==> src/rtl/fwd_hazard_ctrl.sv <==
// Forwarding selects, load-use stall, branch-flush sequencer, memory-busy freeze
// and saturating stall/flush event counters for the five-stage pipeline.
module fwd_hazard_ctrl #(
  parameter int REG_AW       = 4,
  parameter bit ZERO_REG_EN  = 1'b1,
  parameter int FLUSH_CYCLES = 1,
  parameter int CNT_W        = 16
) (
  input  logic              clk,
  input  logic              rst,
  input  logic [REG_AW-1:0] fd_rs,
  input  logic [REG_AW-1:0] fd_rt,
  input  logic              fd_uses_rs,
  input  logic              fd_uses_rt,
  input  logic              fd_mem_write,
  input  logic [REG_AW-1:0] de_rs,
  input  logic [REG_AW-1:0] de_rt,
  input  logic [REG_AW-1:0] de_dst,
  input  logic              de_reg_write,
  input  logic              de_mem_read,
  input  logic [REG_AW-1:0] xm_dst,
  input  logic [REG_AW-1:0] xm_rt,
  input  logic              xm_reg_write,
  input  logic              xm_mem_write,
  input  logic [REG_AW-1:0] mw_dst,
  input  logic              mw_reg_write,
  input  logic              branch_taken,
  input  logic              mem_busy,
  output logic [1:0]        a_sel,
  output logic [1:0]        b_sel,
  output logic              b_m2m,
  output logic              stall_fd,
  output logic              bubble_de,
  output logic              flush_fd,
  output logic              flush_de,
  output logic              freeze,
  output logic [CNT_W-1:0]  stall_cnt,
  output logic [CNT_W-1:0]  flush_cnt
);

  typedef enum logic {RUN, FLUSH} state_t;

  localparam logic [3:0] FLUSH_INIT = 4'(FLUSH_CYCLES - 1);

  state_t           state;
  logic [3:0]       cnt;
  logic [CNT_W-1:0] stall_q;
  logic [CNT_W-1:0] flush_q;
  logic             lu;

  function automatic logic live(input logic [REG_AW-1:0] r);
    return !ZERO_REG_EN || (r != '0);
  endfunction

  function automatic logic [CNT_W-1:0] sat_inc(input logic [CNT_W-1:0] v, input logic en);
    if (en && (v != '1)) return v + CNT_W'(1);
    return v;
  endfunction

  function automatic logic [1:0] fwd_sel(input logic [REG_AW-1:0] src);
    if (xm_reg_write && live(xm_dst) && (xm_dst == src)) return 2'b01;
    if (mw_reg_write && live(mw_dst) && (mw_dst == src)) return 2'b10;
    return 2'b00;
  endfunction

  // A store whose data operand is the only match is covered by M2M forwarding.
  always_comb begin
    lu = 1'b0;
    if (de_mem_read && de_reg_write && live(de_dst)) begin
      lu = (fd_uses_rs && (de_dst == fd_rs)) ||
           (fd_uses_rt && (de_dst == fd_rt) && !fd_mem_write);
    end
  end

  always_comb begin
    a_sel = 2'b00;
    b_sel = 2'b00;
    b_m2m = 1'b0;
    if (!rst) begin
      a_sel = fwd_sel(de_rs);
      b_sel = fwd_sel(de_rt);
      b_m2m = xm_mem_write && mw_reg_write && live(mw_dst) && (mw_dst == xm_rt);
    end
  end

  always_comb begin
    freeze    = 1'b0;
    flush_fd  = 1'b0;
    flush_de  = 1'b0;
    stall_fd  = 1'b0;
    bubble_de = 1'b0;
    if (!rst) begin
      if (mem_busy) begin
        freeze = 1'b1;
      end else if (state == FLUSH) begin
        flush_fd = 1'b1;
      end else if (branch_taken) begin
        flush_fd = 1'b1;
        flush_de = 1'b1;
      end else if (lu) begin
        stall_fd  = 1'b1;
        bubble_de = 1'b1;
      end
    end
  end

  assign stall_cnt = rst ? '0 : stall_q;
  assign flush_cnt = rst ? '0 : flush_q;

  always_ff @(posedge clk) begin
    if (rst) begin
      state   <= RUN;
      cnt     <= '0;
      stall_q <= '0;
      flush_q <= '0;
    end else begin
      stall_q <= sat_inc(stall_q, freeze | stall_fd);
      flush_q <= sat_inc(flush_q, flush_fd);
      if (!mem_busy) begin
        unique case (state)
          RUN: begin
            if (branch_taken && (FLUSH_CYCLES > 1)) begin
              state <= FLUSH;
              cnt   <= FLUSH_INIT;
            end
          end
          FLUSH: begin
            cnt <= cnt - 4'd1;
            if (cnt == 4'd1) state <= RUN;
          end
          default: state <= RUN;
        endcase
      end
    end
  end

endmodule

==> config.mk <==
export PLATFORM = ihp-sg13g2
export DESIGN_NAME = fwd_hazard_ctrl
export DESIGN_NICKNAME = d
export VERILOG_FILES = /design/src/rtl/fwd_hazard_ctrl.sv
export SDC_FILE = /design/constraint.sdc
export NUM_CORES = 1
export LEC_CHECK = 0
export BUFFER_PORTS_ARGS = -buffer_cell sg13g2_buf_2
export CAP_MARGIN = 10
export CORE_ASPECT_RATIO = 0.9
export CORE_UTILIZATION = 45
export CTS_CLUSTER_DIAMETER = 100
export DETAILED_ROUTE_END_ITERATION = 8
export MAX_ROUTING_LAYER = Metal4
export PLACE_DENSITY_LB_ADDON = 0.15
export SLEW_MARGIN = 40
export SYNTH_ARGS = -nofsm -noshare
export SYNTH_HDL_FRONTEND = slang
export SYNTH_SLANG_ARGS = --single-unit
==> constraint.sdc <==
create_clock -name clk -period 1.35 [get_ports clk]
set_clock_uncertainty 0.1 [all_clocks]
set_input_delay 0.27 -clock clk [delete_from_list [all_inputs] [get_ports clk]]
set_output_delay 0.27 -clock clk [all_outputs]
set_load 0.01 [all_outputs]
==> ihp-sg13g2_excerpts/config.mk <==
# Excerpt of ihp-sg13g2/config.mk
# A value set with ?= is a default, which the design's own settings replace.
export DONT_USE_CELLS += \
sg13g2_lgcp_1 \
sg13g2_sighold \
sg13g2_slgcp_1 \
sg13g2_dfrbp_2
export MIN_ROUTING_LAYER    ?= Metal2
export MAX_ROUTING_LAYER    ?= Metal5
==> ihp-sg13g2_excerpts/tech.lef <==
# Excerpt of ihp-sg13g2/lef/sg13g2_tech.lef
LAYER Metal1
  TYPE ROUTING ;
  DIRECTION HORIZONTAL ;
  PITCH 0.42 ;
  WIDTH 0.16 ;
END Metal1
LAYER Metal2
  TYPE ROUTING ;
  DIRECTION VERTICAL ;
  PITCH 0.48 ;
  WIDTH 0.20 ;
END Metal2
LAYER Metal3
  TYPE ROUTING ;
  DIRECTION HORIZONTAL ;
  PITCH 0.42 ;
  WIDTH 0.20 ;
END Metal3
LAYER Metal4
  TYPE ROUTING ;
  DIRECTION VERTICAL ;
  PITCH 0.48 ;
  WIDTH 0.20 ;
END Metal4
LAYER Metal5
  TYPE ROUTING ;
  DIRECTION HORIZONTAL ;
  PITCH 0.42 ;
  WIDTH 0.20 ;
END Metal5
# Excerpt of ihp-sg13g2/lef/sg13g2_stdcell.lef
SITE CoreSite
  CLASS CORE ;
  SIZE 0.48 BY 3.78 ;
END CoreSite
==> ihp-sg13g2_excerpts/setRC.tcl <==
# Excerpt of ihp-sg13g2/setRC.tcl
# Resistance in kohm and capacitance in pF, per um of wire. Final timing uses extracted values instead.
set_layer_rc -layer Metal2 -resistance 2.53519E-03 -capacitance 1.69121E-04
set_layer_rc -layer Metal3 -resistance 1.54329E-03 -capacitance 1.82832E-04
set_layer_rc -layer Metal4 -resistance 6.31424E-04 -capacitance 1.66454E-04
set_layer_rc -layer Metal5 -resistance 6.84051E-04 -capacitance 8.57431E-05
set_wire_rc -signal -resistance 2.07259E-03 -capacitance 1.73072E-04
set_wire_rc -clock -resistance 2.48603E-03 -capacitance 1.44812E-04
==> ihp-sg13g2_excerpts/cells.lib <==
/* Parts of the Liberty data used for synthesis and timing (excerpt, values as in the source). It
   holds, for a selection of cell families, the type with the most instances after synthesis of run
   1. Some cells of the worst setup path after synthesis of run 1 are included. Some of that path's
   arcs have their delay table, with only the index points near the path's slews and loads. Where
   several tables fit an arc's edges, the slowest sets its delay; tables that set no delay on this
   path are left out. Further tables are examples, with their first few index points only. Other
   cells, attributes and tables are omitted. */
/* ihp-sg13g2/lib/sg13g2_stdcell_typ_1p20V_25C.lib */
library (sg13g2_stdcell_typ_1p20V_25C) {
  delay_model : table_lookup;
  capacitive_load_unit (1,pf);
  leakage_power_unit : "1pW";
  time_unit : "1ns";
  voltage_unit : "1V";
  input_threshold_pct_fall : 50;
  input_threshold_pct_rise : 50;
  nom_temperature : 25;
  nom_voltage : 1.2;
  output_threshold_pct_fall : 50;
  output_threshold_pct_rise : 50;
  slew_lower_threshold_pct_fall : 20;
  slew_lower_threshold_pct_rise : 20;
  slew_upper_threshold_pct_fall : 80;
  slew_upper_threshold_pct_rise : 80;
  operating_conditions (sg13g2_stdcell_typ_1p20V_25C) {
    process : 1;
    temperature : 25;
    voltage : 1.2;
  }
  power_lut_template (POWER_7x7ds1) {
    variable_1 : input_transition_time;
    variable_2 : total_output_net_capacitance;
  }
  lu_table_template (TIMING_DELAY_7x7ds1) {
    variable_1 : input_net_transition;
    variable_2 : total_output_net_capacitance;
  }
  power_lut_template (passive_POWER_7x1ds1) {
    variable_1 : input_transition_time;
  }
  cell (sg13g2_a221oi_1) {
    area : 14.5152;
    pin (Y) {
      direction : "output";
      function : "!((A1*A2)+(B1*B2)+C1)";
      timing () {
        related_pin : "B1";
        timing_sense : negative_unate;
        timing_type : combinational;
        when : "(A1 * !A2 * B2 * !C1)";
        cell_rise (TIMING_DELAY_7x7ds1) {
          index_1 ("0.0186, 0.0966, 0.174");
          index_2 ("0.001, 0.0234");
          values ( \
            "0.0954356, 0.296232", \
            "0.122105, 0.32595", \
            "0.141586, 0.351917" \
          );
        }
      }
    }
    pin (A1) {
      direction : "input";
      capacitance : 0.00296655;
      rise_capacitance : 0.00294125;
      fall_capacitance : 0.00299185;
    }
    pin (A2) {
      direction : "input";
      capacitance : 0.00300247;
      rise_capacitance : 0.00305076;
      fall_capacitance : 0.00295419;
    }
    pin (B1) {
      direction : "input";
      capacitance : 0.00292453;
      rise_capacitance : 0.00291621;
      fall_capacitance : 0.00293285;
    }
    pin (B2) {
      direction : "input";
      capacitance : 0.00302059;
      rise_capacitance : 0.00308525;
      fall_capacitance : 0.00295594;
    }
    pin (C1) {
      direction : "input";
      capacitance : 0.0028559;
      rise_capacitance : 0.00293337;
      fall_capacitance : 0.00277843;
    }
  }
  cell (sg13g2_buf_8) {
    area : 23.5872;
    pin (X) {
      direction : "output";
      function : "A";
      timing () {
        related_pin : "A";
        timing_sense : positive_unate;
        timing_type : combinational;
        cell_fall (TIMING_DELAY_7x7ds1) {
          index_1 ("0.0186, 0.0966");
          index_2 ("0.001, 0.1872, 0.312");
          values ( \
            "0.0630408, 0.128584, 0.164302", \
            "0.100198, 0.166951, 0.202729" \
          );
        }
      }
    }
    pin (A) {
      direction : "input";
      capacitance : 0.00856578;
      rise_capacitance : 0.00870885;
      fall_capacitance : 0.00842272;
    }
  }
  cell (sg13g2_dfrbpq_1) {
    area : 48.9888;
    cell_leakage_power : 510.516;
    pin (Q) {
      direction : "output";
      function : "IQ";
    }
    pin (CLK) {
      direction : "input";
      capacitance : 0.00276968;
      rise_capacitance : 0.00296935;
      fall_capacitance : 0.00253673;
      internal_power () {
        rise_power (passive_POWER_7x1ds1) {
          index_1 ("0.0186, 0.0966");
          values ( \
            "0.0110468, 0.0106605" \
          );
        }
      }
    }
    pin (D) {
      direction : "input";
      capacitance : 0.00141962;
      rise_capacitance : 0.00140953;
      fall_capacitance : 0.00142972;
    }
    pin (RESET_B) {
      direction : "input";
      capacitance : 0.00508666;
      rise_capacitance : 0.00509659;
      fall_capacitance : 0.00507838;
    }
    ff (IQ,IQN) {
      clear : "RESET_B'";
      clocked_on : "CLK";
      next_state : "D";
    }
  }
  cell (sg13g2_nand4_1) {
    area : 10.8864;
    cell_leakage_power : 91.5718;
    pin (Y) {
      direction : "output";
      function : "!(A*B*C*D)";
      timing () {
        related_pin : "C";
        timing_sense : negative_unate;
        timing_type : combinational;
        cell_fall (TIMING_DELAY_7x7ds1) {
          index_1 ("0.0186, 0.0966");
          index_2 ("0.001, 0.0234");
          values ( \
            "0.0791897, 0.257114", \
            "0.10484, 0.287102" \
          );
        }
      }
      timing () {
        related_pin : "D";
        timing_sense : negative_unate;
        timing_type : combinational;
        cell_fall (TIMING_DELAY_7x7ds1) {
          index_1 ("0.0186, 0.0966, 0.174");
          index_2 ("0.001, 0.0234, 0.039");
          values ( \
            "0.0829563, 0.26089, 0.383439", \
            "0.108794, 0.289985, 0.412895", \
            "0.1265, 0.313436, 0.436884" \
          );
        }
      }
    }
    pin (A) {
      direction : "input";
      capacitance : 0.00287103;
      rise_capacitance : 0.00290247;
      fall_capacitance : 0.00283958;
    }
    pin (B) {
      direction : "input";
      capacitance : 0.00301034;
      rise_capacitance : 0.00310698;
      fall_capacitance : 0.00291369;
    }
    pin (C) {
      direction : "input";
      capacitance : 0.00302907;
      rise_capacitance : 0.00313842;
      fall_capacitance : 0.00291972;
    }
    pin (D) {
      direction : "input";
      capacitance : 0.00299934;
      rise_capacitance : 0.00312127;
      fall_capacitance : 0.00287742;
    }
  }
  cell (sg13g2_nor2_1) {
    area : 7.2576;
    cell_leakage_power : 82.9235;
    pin (Y) {
      direction : "output";
      function : "!(A+B)";
    }
    pin (A) {
      direction : "input";
      capacitance : 0.00304068;
      rise_capacitance : 0.00301218;
      fall_capacitance : 0.00306918;
    }
    pin (B) {
      direction : "input";
      capacitance : 0.00291906;
      rise_capacitance : 0.00299277;
      fall_capacitance : 0.00284534;
    }
  }
  cell (sg13g2_nor2_2) {
    area : 10.8864;
    pin (Y) {
      direction : "output";
      function : "!(A+B)";
      timing () {
        related_pin : "B";
        timing_sense : negative_unate;
        timing_type : combinational;
        cell_rise (TIMING_DELAY_7x7ds1) {
          index_1 ("0.0186, 0.0966");
          index_2 ("0.001, 0.0234");
          values ( \
            "0.0310609, 0.0993172", \
            "0.0515849, 0.133242" \
          );
        }
      }
    }
    pin (A) {
      direction : "input";
      capacitance : 0.00580332;
      rise_capacitance : 0.0057576;
      fall_capacitance : 0.00584904;
    }
    pin (B) {
      direction : "input";
      capacitance : 0.00560432;
      rise_capacitance : 0.00575112;
      fall_capacitance : 0.00545751;
    }
  }
  cell (sg13g2_o21ai_1) {
    area : 9.072;
    pin (Y) {
      direction : "output";
      function : "!((A1+A2)*B1)";
      timing () {
        related_pin : "A1";
        timing_sense : negative_unate;
        timing_type : combinational;
        cell_rise (TIMING_DELAY_7x7ds1) {
          index_1 ("0.0186, 0.0966, 0.174");
          index_2 ("0.001, 0.0234");
          values ( \
            "0.0668415, 0.223627", \
            "0.0953483, 0.256032", \
            "0.113884, 0.283765" \
          );
        }
      }
    }
    pin (A1) {
      direction : "input";
      capacitance : 0.00337155;
      rise_capacitance : 0.00346418;
      fall_capacitance : 0.00327892;
    }
    pin (A2) {
      direction : "input";
      capacitance : 0.0033406;
      rise_capacitance : 0.00352754;
      fall_capacitance : 0.00315366;
    }
    pin (B1) {
      direction : "input";
      capacitance : 0.00320963;
      rise_capacitance : 0.00329962;
      fall_capacitance : 0.00311964;
    }
  }
  cell (sg13g2_or2_1) {
    area : 9.072;
    pin (X) {
      direction : "output";
      function : "(A+B)";
      timing () {
        related_pin : "A";
        timing_sense : positive_unate;
        timing_type : combinational;
        cell_fall (TIMING_DELAY_7x7ds1) {
          index_1 ("0.0186, 0.0966");
          index_2 ("0.001, 0.0234");
          values ( \
            "0.0927283, 0.157376", \
            "0.122088, 0.187558" \
          );
        }
      }
    }
    pin (A) {
      direction : "input";
      capacitance : 0.00246875;
      rise_capacitance : 0.0024593;
      fall_capacitance : 0.00247819;
    }
    pin (B) {
      direction : "input";
      capacitance : 0.00229712;
      rise_capacitance : 0.00234896;
      fall_capacitance : 0.00224527;
    }
  }
  cell (sg13g2_xnor2_1) {
    area : 14.5152;
    cell_leakage_power : 194.767;
    pin (Y) {
      direction : "output";
      function : "!(A^B)";
      internal_power () {
        related_pin : "B";
        rise_power (POWER_7x7ds1) {
          index_1 ("0.0186, 0.0966, 0.174");
          index_2 ("0.001, 0.0234, 0.039");
          values ( \
            "0.00795466, 0.0079216, 0.00774113", \
            "0.00761747, 0.00777512, 0.00773681", \
            "0.00762305, 0.00778906, 0.00773407" \
          );
        }
      }
    }
    pin (A) {
      direction : "input";
      capacitance : 0.00562179;
      rise_capacitance : 0.00565498;
      fall_capacitance : 0.0055886;
    }
    pin (B) {
      direction : "input";
      capacitance : 0.00508831;
      rise_capacitance : 0.00510961;
      fall_capacitance : 0.00506701;
    }
  }
}
### Cells and area after synthesis of run 1, for the excerpt's cell types

Cells by type
* dfrbpq_1: number 37, area of all instances 1812.6 µm²
* nor2_1: number 31, area of all instances 225.0 µm²
* xnor2_1: number 22, area of all instances 319.3 µm²
* nand4_1: number 15, area of all instances 163.3 µm²
* o21ai_1: number 4, area of all instances 36.3 µm²
* buf_8: number 2, area of all instances 47.2 µm²
* a221oi_1: number 1, area of all instances 14.5 µm²
* nor2_2: number 1, area of all instances 10.9 µm²
* or2_1: number 1, area of all instances 9.1 µm²
* other types (20): number 170, area of all instances 1754.5 µm²
* total: number 284, area of all instances 4392.6 µm²

### Cell delays on the worst setup path before layout of run 1

OpenSTA, ideal clock, no wires.

* path kind: input to register
* input arrival: 0.2700 ns

Arc by arc
* buf_8: pins A to X, edge in and out fall to fall, input transition 0.0000 ns, fanout 8, load capacitance 0.0216 pF, cell delay 0.0614 ns
* nor2_2: pins B to Y, edge in and out fall to rise, input transition 0.0231 ns, fanout 3, load capacitance 0.0088 pF, cell delay 0.0564 ns
* nand4_1: pins D to Y, edge in and out rise to fall, input transition 0.0548 ns, fanout 1, load capacitance 0.0025 pF, cell delay 0.1068 ns
* or2_1: pins A to X, edge in and out fall to fall, input transition 0.0693 ns, fanout 3, load capacitance 0.0096 pF, cell delay 0.1369 ns
* o21ai_1: pins A1 to Y, edge in and out fall to rise, input transition 0.0474 ns, fanout 6, load capacitance 0.0223 pF, cell delay 0.2279 ns
* buf_8: pins A to X, edge in and out rise to rise, input transition 0.2523 ns, fanout 10, load capacitance 0.0293 pF, cell delay 0.1481 ns
* nand4_1: pins C to Y, edge in and out rise to fall, input transition 0.0386 ns, fanout 1, load capacitance 0.0029 pF, cell delay 0.1012 ns
* a221oi_1: pins B1 to Y, edge in and out fall to rise, input transition 0.0747 ns, fanout 1, load capacitance 0.0014 pF, cell delay 0.1183 ns

* arrival: 1.2270 ns
* required time: 1.1121 ns
* path slack: -0.1149 ns

==> results of run 1 <==
## report_power, final
| group | switching, mW | total (mW) | internal [mW] |
|---|---|---|---|
| Clock | 0.262 | 0.513 | 0.251 |
| Combinational | 0.115 | 0.233 | 0.118 |
| Sequential | 0.00211 | 1.49 | 1.49 |
## placed cells by master, fill, tap and decap left out
master    Yosys  layout
buf_2         0      98
buf_1         7      48
tiehi         1      37
dfrbpq_1     37      32
nor2b_1      29      28
nor2_1       31      28
xnor2_1      22      22
inv_1        15      18
nand4_1      15      15
a21o_1       14      14
buf_4         1      14
nand3_1      13      13
nor3_1       16      12
xor2_1       12      12
and4_1       12      12
mux2_1        9       9
and2_1        8       8
a21oi_1       8       7
nand2_1       9       6
buf_8         2       6
dfrbpq_2      0       5
nor4_1        4       4
nand2b_1      6       4
nor2_2        1       4
nor3_2        0       4
o21ai_1       4       4
and3_1        3       3
nand2_2       0       3
nand2b_2      0       2
or2_1         1       1
a22oi_1       1       1
or4_1         1       1
nand3b_1      1       1
nor2b_2       0       1
a21oi_2       0       1
a221oi_1      1       1
## cell type report
class                      instances  share of cell area (%)
sequential                        37                   29.29
multi-input combinational        221                   39.38
clock buffer                       9                   2.100
clock inverter                     3                  0.2625
inverter                          15                   1.313
timing repair buffer             157                   23.34
tie                               37                   4.317
## through the flow
stage                     hold WS (ns)  area [um^2]  power, mW
after floorplan                 0.1609         4676      1.613
after global placement          0.1797         5866      1.715
after detailed placement        0.1880         5866      1.722
after CTS                       0.1985         6047      2.231
after global routing            0.2063         6220      2.316
final                           0.1953         6220      2.237
## cells by family after synthesis
group | synth area share (%)
simple gates | 32.09
mux | 3.718
flops | 41.26
xor+xnor | 11.24
buf+inv | 4.420
compound gates | 7.104
other cells | 0.1652
## what timing repair did
| item | 4_1_cts | 5_1_grt |
|---|---|---|
| endpoints found under the hold margin | 0 | 0 |
| pin swaps | 4 | 13 |
| setup endpoints to repair | 20 | 31 |
| setup buffers | 2 | 6 |
| gates resized for setup | 5 | 28 |
## path summary, 6_finish.rpt
| kind | start | end | slack [ns] |
|---|---|---|---|
| setup / recovery | state$_SDFFE_PP0N_ | stall_fd | 0.03 |
| hold / removal | cnt[0]$_SDFFE_PP0P_ | state$_SDFFE_PP0N_ | 0.20 |
| setup reg to reg | state$_SDFFE_PP0N_ | stall_q[8]$_SDFFE_PP0P_ | 0.04 |
| hold reg to reg | cnt[0]$_SDFFE_PP0P_ | state$_SDFFE_PP0N_ | 0.20 |
## sequential cells by signal, summed over array words and instances, names as in the netlist
signal,count
cnt,4
flush_q,16
stall_q,16
state,1
## critical path, delay by kind of cell (launching register included)
kind,cells,cell delay (ns)
AND/OR/NAND/NOR,4,0.35
buffers and inverters,2,0.17
flip-flops,1,0.19
## metal layers
metal | track usage [%] | vias up | wire (um)
Metal5 | - | - | 0
Metal4 | 0.2718 | 0 | 329
Metal3 | 10.90 | 58 | 3832
Metal2 | 21.75 | 1118 | 6054
Metal1 | - | 1358 | -
==> results.yml, run 1 <==
status:
  status: "complete, no violations"
grt:
  grt_max_degree: 9
  grt_overflow: 0
  grt_pass1_vias: 2572
  antenna_found_initial: 0
  groute.usage.overall_pct: 10.97
  grt_pass1_wl_um: 15650
setup_path:
  path_class: "flip-flop to primary output"
  cpMostUsedCell: "nor2_2"
  crit_chain: "nor2_2 -> nand4_1 -> or2_1 -> buf_1 -> nor2_2 -> buf_2"
  cp-end-kind: "primary output"
  r2r_cells: 8
  cp_slowest_cell: "dfrbpq_2"
  cp.arrival_ns: 0.95
  slowest_delay_ns: 0.19
  cp_max_fo: 3
  start_kind: "flip-flop"
  cp.required_ns: 0.98
placed_design:
  place.gp.congestion: 0.5724
  port_buffers: 85
  place_hpwl_um: 8330
  dp_worst_setup_slack_ns: -0.1998
  placed_cells: 460
logic_synthesis:
  ys_types: 29
  yosysWarnings: 1
  yosysTopAreaCell: "dfrbpq_1"
  synth_most_common_cell: "dfrbpq_1"
  synth_top_cells_by_count: "37 x dfrbpq_1, 31 x nor2_1, 29 x nor2b_1, 22 x xnor2_1, 16 x nor3_1"
  ys_ff_latch: 37
  synthesis.area_um2: 4393
  avgSynthCellArea_um2: 15.47
  ys.flop_type: "dfrbpq_1"
  synth_top_area_share_pct: 41.26
  yosysSeqAreaShare_pct: 41.26
  syn_inst: 284
  synth_top_cells_by_area: "dfrbpq_1 41%, xnor2_1 7.3%, nor2b_1 6.0%"
power:
  cellLeakagePower_nw: 229.2
  ir_drop_mv: 4.712
  power_density_nw_per_um2: 359.6
floorplan:
  io_pins: 86
  start_util_pct: 46.70
  die_h_um: 128.7
  rows: 24
  die_w_um: 139.1
  die-area_um2: 17910
  coreArea_um2: 9406
  nWellTaps: 0
layout:
  n_antenna_cell: 0
  seq_area_um2: 1822
  final_nets: 522
  drive_gt1_share_pct: 28.81
  fill_cells: 508
  multi_input_area_um2: 2449
  fin_util_pct: 66.13
  area_growth_pct: 41.59
  instances_no_fill: 479
detailed_routing:
  vias: 2534
  drc_errors: 0
  dr.pass1.iters: 4
  routedWlPerCell_um: 21.33
  viasPerCell: 5.290
  antenna_left: 0
  drt_iter0_drc: 123
  wirelength_um: 10220
sta:
  drv_fanout: 0
  worstMarginPinSlew_ns: 0.1584
  setup_violations: 0
  timing.final.crit_period_ns: 1.319
  fmax_mhz: 758.3
  drv_slew: 0
  finalCritPeriodShare_pct: 97.68
  rsz0062_at_grt: "true"
  setup_ws_ns: 0.03126
  hold_viol_final: 0
  slew_headroom_pct: 93.68
  tns_ns: 0
min_path:
  holdCritPathClass: "flip-flop to flip-flop"
  whs_path_depth: 1
clock_tree:
  ctsHoldBuffers: 0
  cts_tree: "done"
  clk_path_buf_depth: 2
  clock_latency_ns: 0.23
  cts_root_buffer: "buf_4"
  cts_sinks: 37
  numCtsBuffers: 9
  clk_pin_slew_ns: 0.04
  htreeDepth: 3
flow_run:
  maxCapViolCount: 0
Note: power is estimated with default switching activity, not from simulation.
==> run 2: changes to the inputs <==
- BUFFER_PORTS_ARGS: -buffer_cell sg13g2_buf_2 -> default
- DONT_BUFFER_PORTS: default -> 1
==> results.yml, run 2 (same netlist as run 1, synthesis figures left out) <==
grt:
  grt_pass1_vias: 2082
  grt_use_metal2_pct: 19.27
  grt_overflow: 0
  groute.usage.overall_pct: 9.594
  antenna_found_initial: 0
  grt_pass1_wl_um: 13360
  grt_max_degree: 63
  grtUsagemetal4_pct: 0
  grtUsagemetal3_pct: 9.534
  top_usage_layer: "Metal2"
power:
  cellLeakagePower_nw: 287.4
  ir_drop_mv: 5.495
  power_density_nw_per_um2: 420.7
setup_path:
  path_class: "flip-flop to flip-flop"
  crit_start: "stall_q[0]$_SDFFE_PP0P_"
  cp-end-kind: "flip-flop"
  cp.arrival_ns: 1.30
  start_kind: "flip-flop"
  cp.required_ns: 1.36
  cp_max_fo: 3
  reg2reg_to: "stall_q[10]$_SDFFE_PP0P_"
  r2r_slack_ns: 0.05
  r2r_start: "stall_q[0]$_SDFFE_PP0P_"
  r2r_cells: 7
layout:
  final_common_cell: "tiehi"
  instances_no_fill: 357
  area_growth_pct: 14.50
  reg_top3: "flush_q (16), stall_q (16), cnt (4)"
  drive_gt1_share_pct: 9.244
  fin_util_pct: 53.47
  fill_cells: 562
  final_cell_mix: "37 x tiehi, 32 x dfrbpq_1, 29 x nor2b_1"
  design_area_um2: 5030
  n_antenna_cell: 0
  final_nets: 400
floorplan:
  die_h_um: 128.7
  io_pins: 86
  die_w_um: 139.1
  coreArea_um2: 9406
  rows: 24
  start_util_pct: 46.70
  die-area_um2: 17910
  nWellTaps: 0
min_path:
  holdCritPathClass: "input pin to flip-flop"
  holdPathEnd: "stall_q[0]$_SDFFE_PP0P_"
  min_from: "rst"
  whs_path_depth: 1
detailed_routing:
  drt_iter0_drc: 110
  wirelength_um: 8594
  viasPerCell: 5.787
  routedWlPerCell_um: 24.07
  antenna_left: 0
  drc_errors: 0
  vias: 2066
  dr.pass1.iters: 4
placed_design:
  placed_area_um2: 4770
  place.gp.congestion: 0.5724
  place_hpwl_um: 6771
  placed_cells: 340
  port_buffers: 0
sta:
  setup_violations: 0
  finalCritPeriodShare_pct: 96.21
  holdWs_ns: -0.007911
  fmax_mhz: 769.9
  drv_fanout: 0
  rsz0062_at_grt: "true"
  drv_slew: 0
  timing.final.crit_period_ns: 1.299
  hold_viol_final: 3
  slew_headroom_pct: 90.07
  worstMarginPinSlew_ns: 0.2489
clock_tree:
  numCtsBuffers: 9
  cts_sinks: 37
  ctsHoldBuffers: 1
  cts_root_buffer: "buf_4"
  htreeDepth: 3
  clk_path_buf_depth: 2
  clk_pin_slew_ns: 0.04
  clock_latency_ns: 0.23
  cts_tree: "done"
status:
  status: "complete, but fails checks"
  violations: "negative hold slack"
flow_run:
  maxCapViolCount: 0
==> run 2: cell count changes in the layout (fill, tap and decap cells not counted), sizes merged <==
cell / change
dlygate4sd3: +1
buf: -123
==> run 2: cell type report <==
type / count / area [um^2] / area share, %
clock buffers: 9 / 130.6 / 2.597
clock inverters: 3 / 16.33 / 0.3247
inverters: 15 / 81.65 / 1.623
multi-input cells: 221 / 2428 / 48.27
flip-flops and latches: 37 / 1822 / 36.22
tie cells: 37 / 268.5 / 5.339
repair buffers: 35 / 283.0 / 5.628
==> run 2: critical path, cell delays in order, from the launching register on <==
cell      delay (ns)
dfrbpq_1        0.19
and4_1          0.17
and4_1          0.16
nand4_1         0.17
buf_2           0.12
and4_1          0.09
and2_1          0.09
nor3_2          0.08
==> run 2: how the worst max path moves through the flow <==
stage               cells after the start                        to
floorplan                               8  stall_q[13]$_SDFFE_PP0P_
global placement                        9  flush_q[10]$_SDFFE_PP0P_
detailed placement                      7   stall_q[2]$_SDFFE_PP0P_
CTS                                     8   flush_q[3]$_SDFFE_PP0P_
global route                            7  stall_q[11]$_SDFFE_PP0P_
finish                                  7  stall_q[10]$_SDFFE_PP0P_
==> run 2: layer usage <==
metal / wire length (um) / vias up / share of wire, %
Metal3: 3260 / 27 / 38
Metal5: 0 / - / 0
Metal2: 5242 / 921 / 61
Metal4: 91 / 0 / 1.1
Metal1: - / 1118 / -
==> run 2: power breakdown <==
part           internal (mW)  switching [mW]
logic                 0.0566          0.0574
registers               1.49         0.00165
clock network          0.251           0.261
total                   1.80           0.320
==> run 2: timing repair <==
item | 4_1_cts | 5_1_grt
setup buffers | 1 | 3
pin swaps | 2 | 17
hold endpoints to repair | 1 | 5
setup endpoints to repair | 12 | 31
resized for setup | 1 | 19
==> run 2: per-stage QoR <==
stage | worst slack, ns | TNS, ns | power [mW]
after floorplan | -0.05965 | -0.09533 | 1.613
after global placement | -0.03780 | -0.1851 | 1.611
after detailed placement | -0.04769 | -0.3102 | 1.615
after CTS | 0.001204 | 0 | 2.129
after global routing | -0.04834 | -0.3785 | 2.193
final | 0.05116 | 0 | 2.116
==> run 3: changes to the inputs <==
- ABC_AREA: default -> 1
- SLEW_MARGIN: 40 -> 20
==> results.yml, run 3 <==
clock_tree:
  cts_sinks: 37
  htreeDepth: 3
  cts_root_buffer: "buf_4"
  clk_pin_slew_ns: 0.04
  cts_tree: "done"
  clk_path_buf_depth: 2
  numCtsBuffers: 9
  clock_latency_ns: 0.22
grt:
  grt_pass1_wl_um: 16620
  grt_pass1_vias: 2711
  groute.usage.overall_pct: 10.67
  antenna_found_initial: 0
  grt_max_degree: 49
  grt_overflow: 0
power:
  cellLeakagePower_nw: 271.4
  internal_power_mw: 1.859
  p_sw_mw: 0.3875
  power_density_nw_per_um2: 367.4
  p_total_mw: 2.246
  p_comb_share_pct: 8.1
  p_clk_share_pct: 25.2
  power_switching_share_pct: 17.25
  power_frac_seq_pct: 66.7
  ir_drop_mv: 4.917
layout:
  final_cell_mix: "84 x buf_1, 49 x nor2_1, 42 x inv_1"
  drive_gt1_share_pct: 20.68
  final_nets: 542
  area_growth_pct: 31.38
  fin_util_pct: 60.72
  reg_top3: "flush_q (16), stall_q (16), cnt (4)"
  n_antenna_cell: 0
  instances_no_fill: 503
  multi_input_area_um2: 2689
  fill_cells: 568
  final_common_cell: "buf_1"
  seq_area_um2: 1820
detailed_routing:
  metal4_wirelength_um: 196
  viasPerCell: 5.129
  drt-metal2-wl_um: 5973
  top_layer_used: "Metal4"
  routedWlPerCell_um: 21.05
  wl_metal3_um: 4417
  wirelength_um: 10590
  drc_errors: 0
  dr.pass1.iters: 4
  antenna_left: 0
  drt_iter0_drc: 175
  vias: 2580
placed_design:
  place.gp.congestion: 0.7775
  placed_cells: 447
  dp_worst_setup_slack_ns: -0.2699
  port_buffers: 0
  place_hpwl_um: 7694
logic_synthesis:
  synth_most_common_cell: "nor2_1"
  ys_ff_latch: 37
  ys_types: 25
  yosysTopAreaCell: "dfrbpq_1"
  synth_top_cells_by_area: "dfrbpq_1 39%, nor2_1 9.8%, nand2_1 8.3%"
  ys.flop_type: "dfrbpq_1"
  avgSynthCellArea_um2: 12.75
  synth_top_area_share_pct: 38.95
  synth_top_cells_by_count: "63 x nor2_1, 53 x nand2_1, 45 x inv_1, 37 x dfrbpq_1, 30 x a21oi_1"
  yosysSeqAreaShare_pct: 38.95
  yosysWarnings: 1
  syn_inst: 365
  synthesis.area_um2: 4654
sta:
  drv_fanout: 0
  worstMarginPinSlew_ns: 0.3631
  fmax_mhz: 595.6
  finalCritPeriodShare_pct: 124.4
  timing.final.crit_period_ns: 1.679
  setup_violations: 32
  drv_slew: 0
  rsz0062_at_grt: "true"
  slew_headroom_pct: 85.52
  hold_viol_final: 0
  setup_ws_ns: -0.3289
flow_run:
  maxCapViolCount: 0
floorplan:
  io_pins: 86
  rows: 25
  nWellTaps: 0
  die-area_um2: 18700
  die_h_um: 131.5
  start_util_pct: 46.22
  die_w_um: 142.2
  coreArea_um2: 10070
setup_path:
  cp_max_fo: 8
  cp-end-kind: "flip-flop"
  r2r_slack_ns: -0.33
  path_class: "flip-flop to flip-flop"
  cp.arrival_ns: 1.68
  cp.required_ns: 1.35
  start_kind: "flip-flop"
status:
  violations: "negative setup slack"
  status: "complete, but fails checks"
min_path:
  holdCritPathClass: "input pin to flip-flop"
==> run 3: cell types whose count changed after synthesis, sizes merged, moves of 6 or more <==
cell,before,now
a21oi,8,30
nor2b,29,14
mux2,9,0
nand3,13,25
and4,12,0
nor2,32,66
and2,8,2
nand2,9,57
a21o,14,0
inv,15,47
nand4,15,8
xor2,12,6
==> run 3: what timing repair did <==
action | in CTS | in global routing
hold buffers | 0 | 2
hold endpoints to repair | 0 | 5
gates resized for setup | 32 | 37
setup buffers | 33 | 12
setup endpoints to repair | 34 | 34
pin swaps | 15 | 15
gates cloned | 0 | 0
==> run 3: routing by layer <==
layer | up-vias | GRT usage [%]
Metal5 | - | -
Metal3 | 45 | 12.37
Metal4 | 0 | 0
Metal2 | 1114 | 19.17
Metal1 | 1421 | -
==> run 3: per-stage QoR <==
step | cell area, um^2 | setup TNS (ns) | hold slack [ns]
3_3_place_gp | 5294 | -7.035 | 0.1845
3_5_place_dp | 5294 | -7.000 | 0.1873
5_1_grt | 6115 | -13.64 | 0.001186
4_1_cts | 5833 | -6.969 | 0.007272
6_report | 6115 | -8.678 | 0.004063
2_1_floorplan | 4962 | -4.275 | 0.1626
==> run 3: final timing paths <==
check                                        startpoint  cells after the start                  endpoint
worst max-delay path            stall_q[0]$_SDFFE_PP0P_                     13   stall_q[3]$_SDFFE_PP0P_
worst min-delay path                                rst                      1  stall_q[11]$_SDFFE_PP0P_
worst max register to register  stall_q[0]$_SDFFE_PP0P_                     13   stall_q[3]$_SDFFE_PP0P_
worst min register to register      cnt[3]$_SDFFE_PP0P_                      1       cnt[3]$_SDFFE_PP0P_
==> run 3: cell families after synthesis <==
logic type / synth area share [%]
buffers and inverters: 8.421
flip-flops: 38.95
AO/OA/AOI/OAI: 7.641
other: 0.1559
AND/OR/NAND/NOR: 35.79
XOR/XNOR: 9.045
==> run 3: critical path, stage by stage, from the launching register on <==
cell and delay [ns]:
dfrbpq_2 0.19, nand2_2 0.07, nor3_2 0.09, nand4_1 0.17, nor3_2 0.12, nand4_1 0.16, nor3_2 0.12, nand3_1 0.11
buf_2 0.11, buf_8 0.09, buf_1 0.08, nand2_2 0.04, nand2_2 0.04, a21oi_1 0.06
==> run 3: power groups by stage <==
stage / Sequential [mW] / Clock, mW / Combinational [mW]
6_report: 1.50 / 0.566 / 0.182
5_1_grt: 1.50 / 0.622 / 0.205
4_1_cts: 1.50 / 0.576 / 0.163
3_5_place_dp: 1.52 / 0 / 0.151
3_3_place_gp: 1.52 / 0 / 0.148
2_1_floorplan: 1.52 / 0 / 0.122
==> run 3: final cells by class <==
type | count | share of cell area, %
Clock buffer | 13 | 2.611
Clock inverter | 3 | 0.2671
Inverter | 47 | 4.421
Multi-Input combinational cell | 267 | 43.98
Sequential cell | 37 | 29.76
Tie cell | 37 | 4.392
Timing Repair Buffer | 99 | 14.57
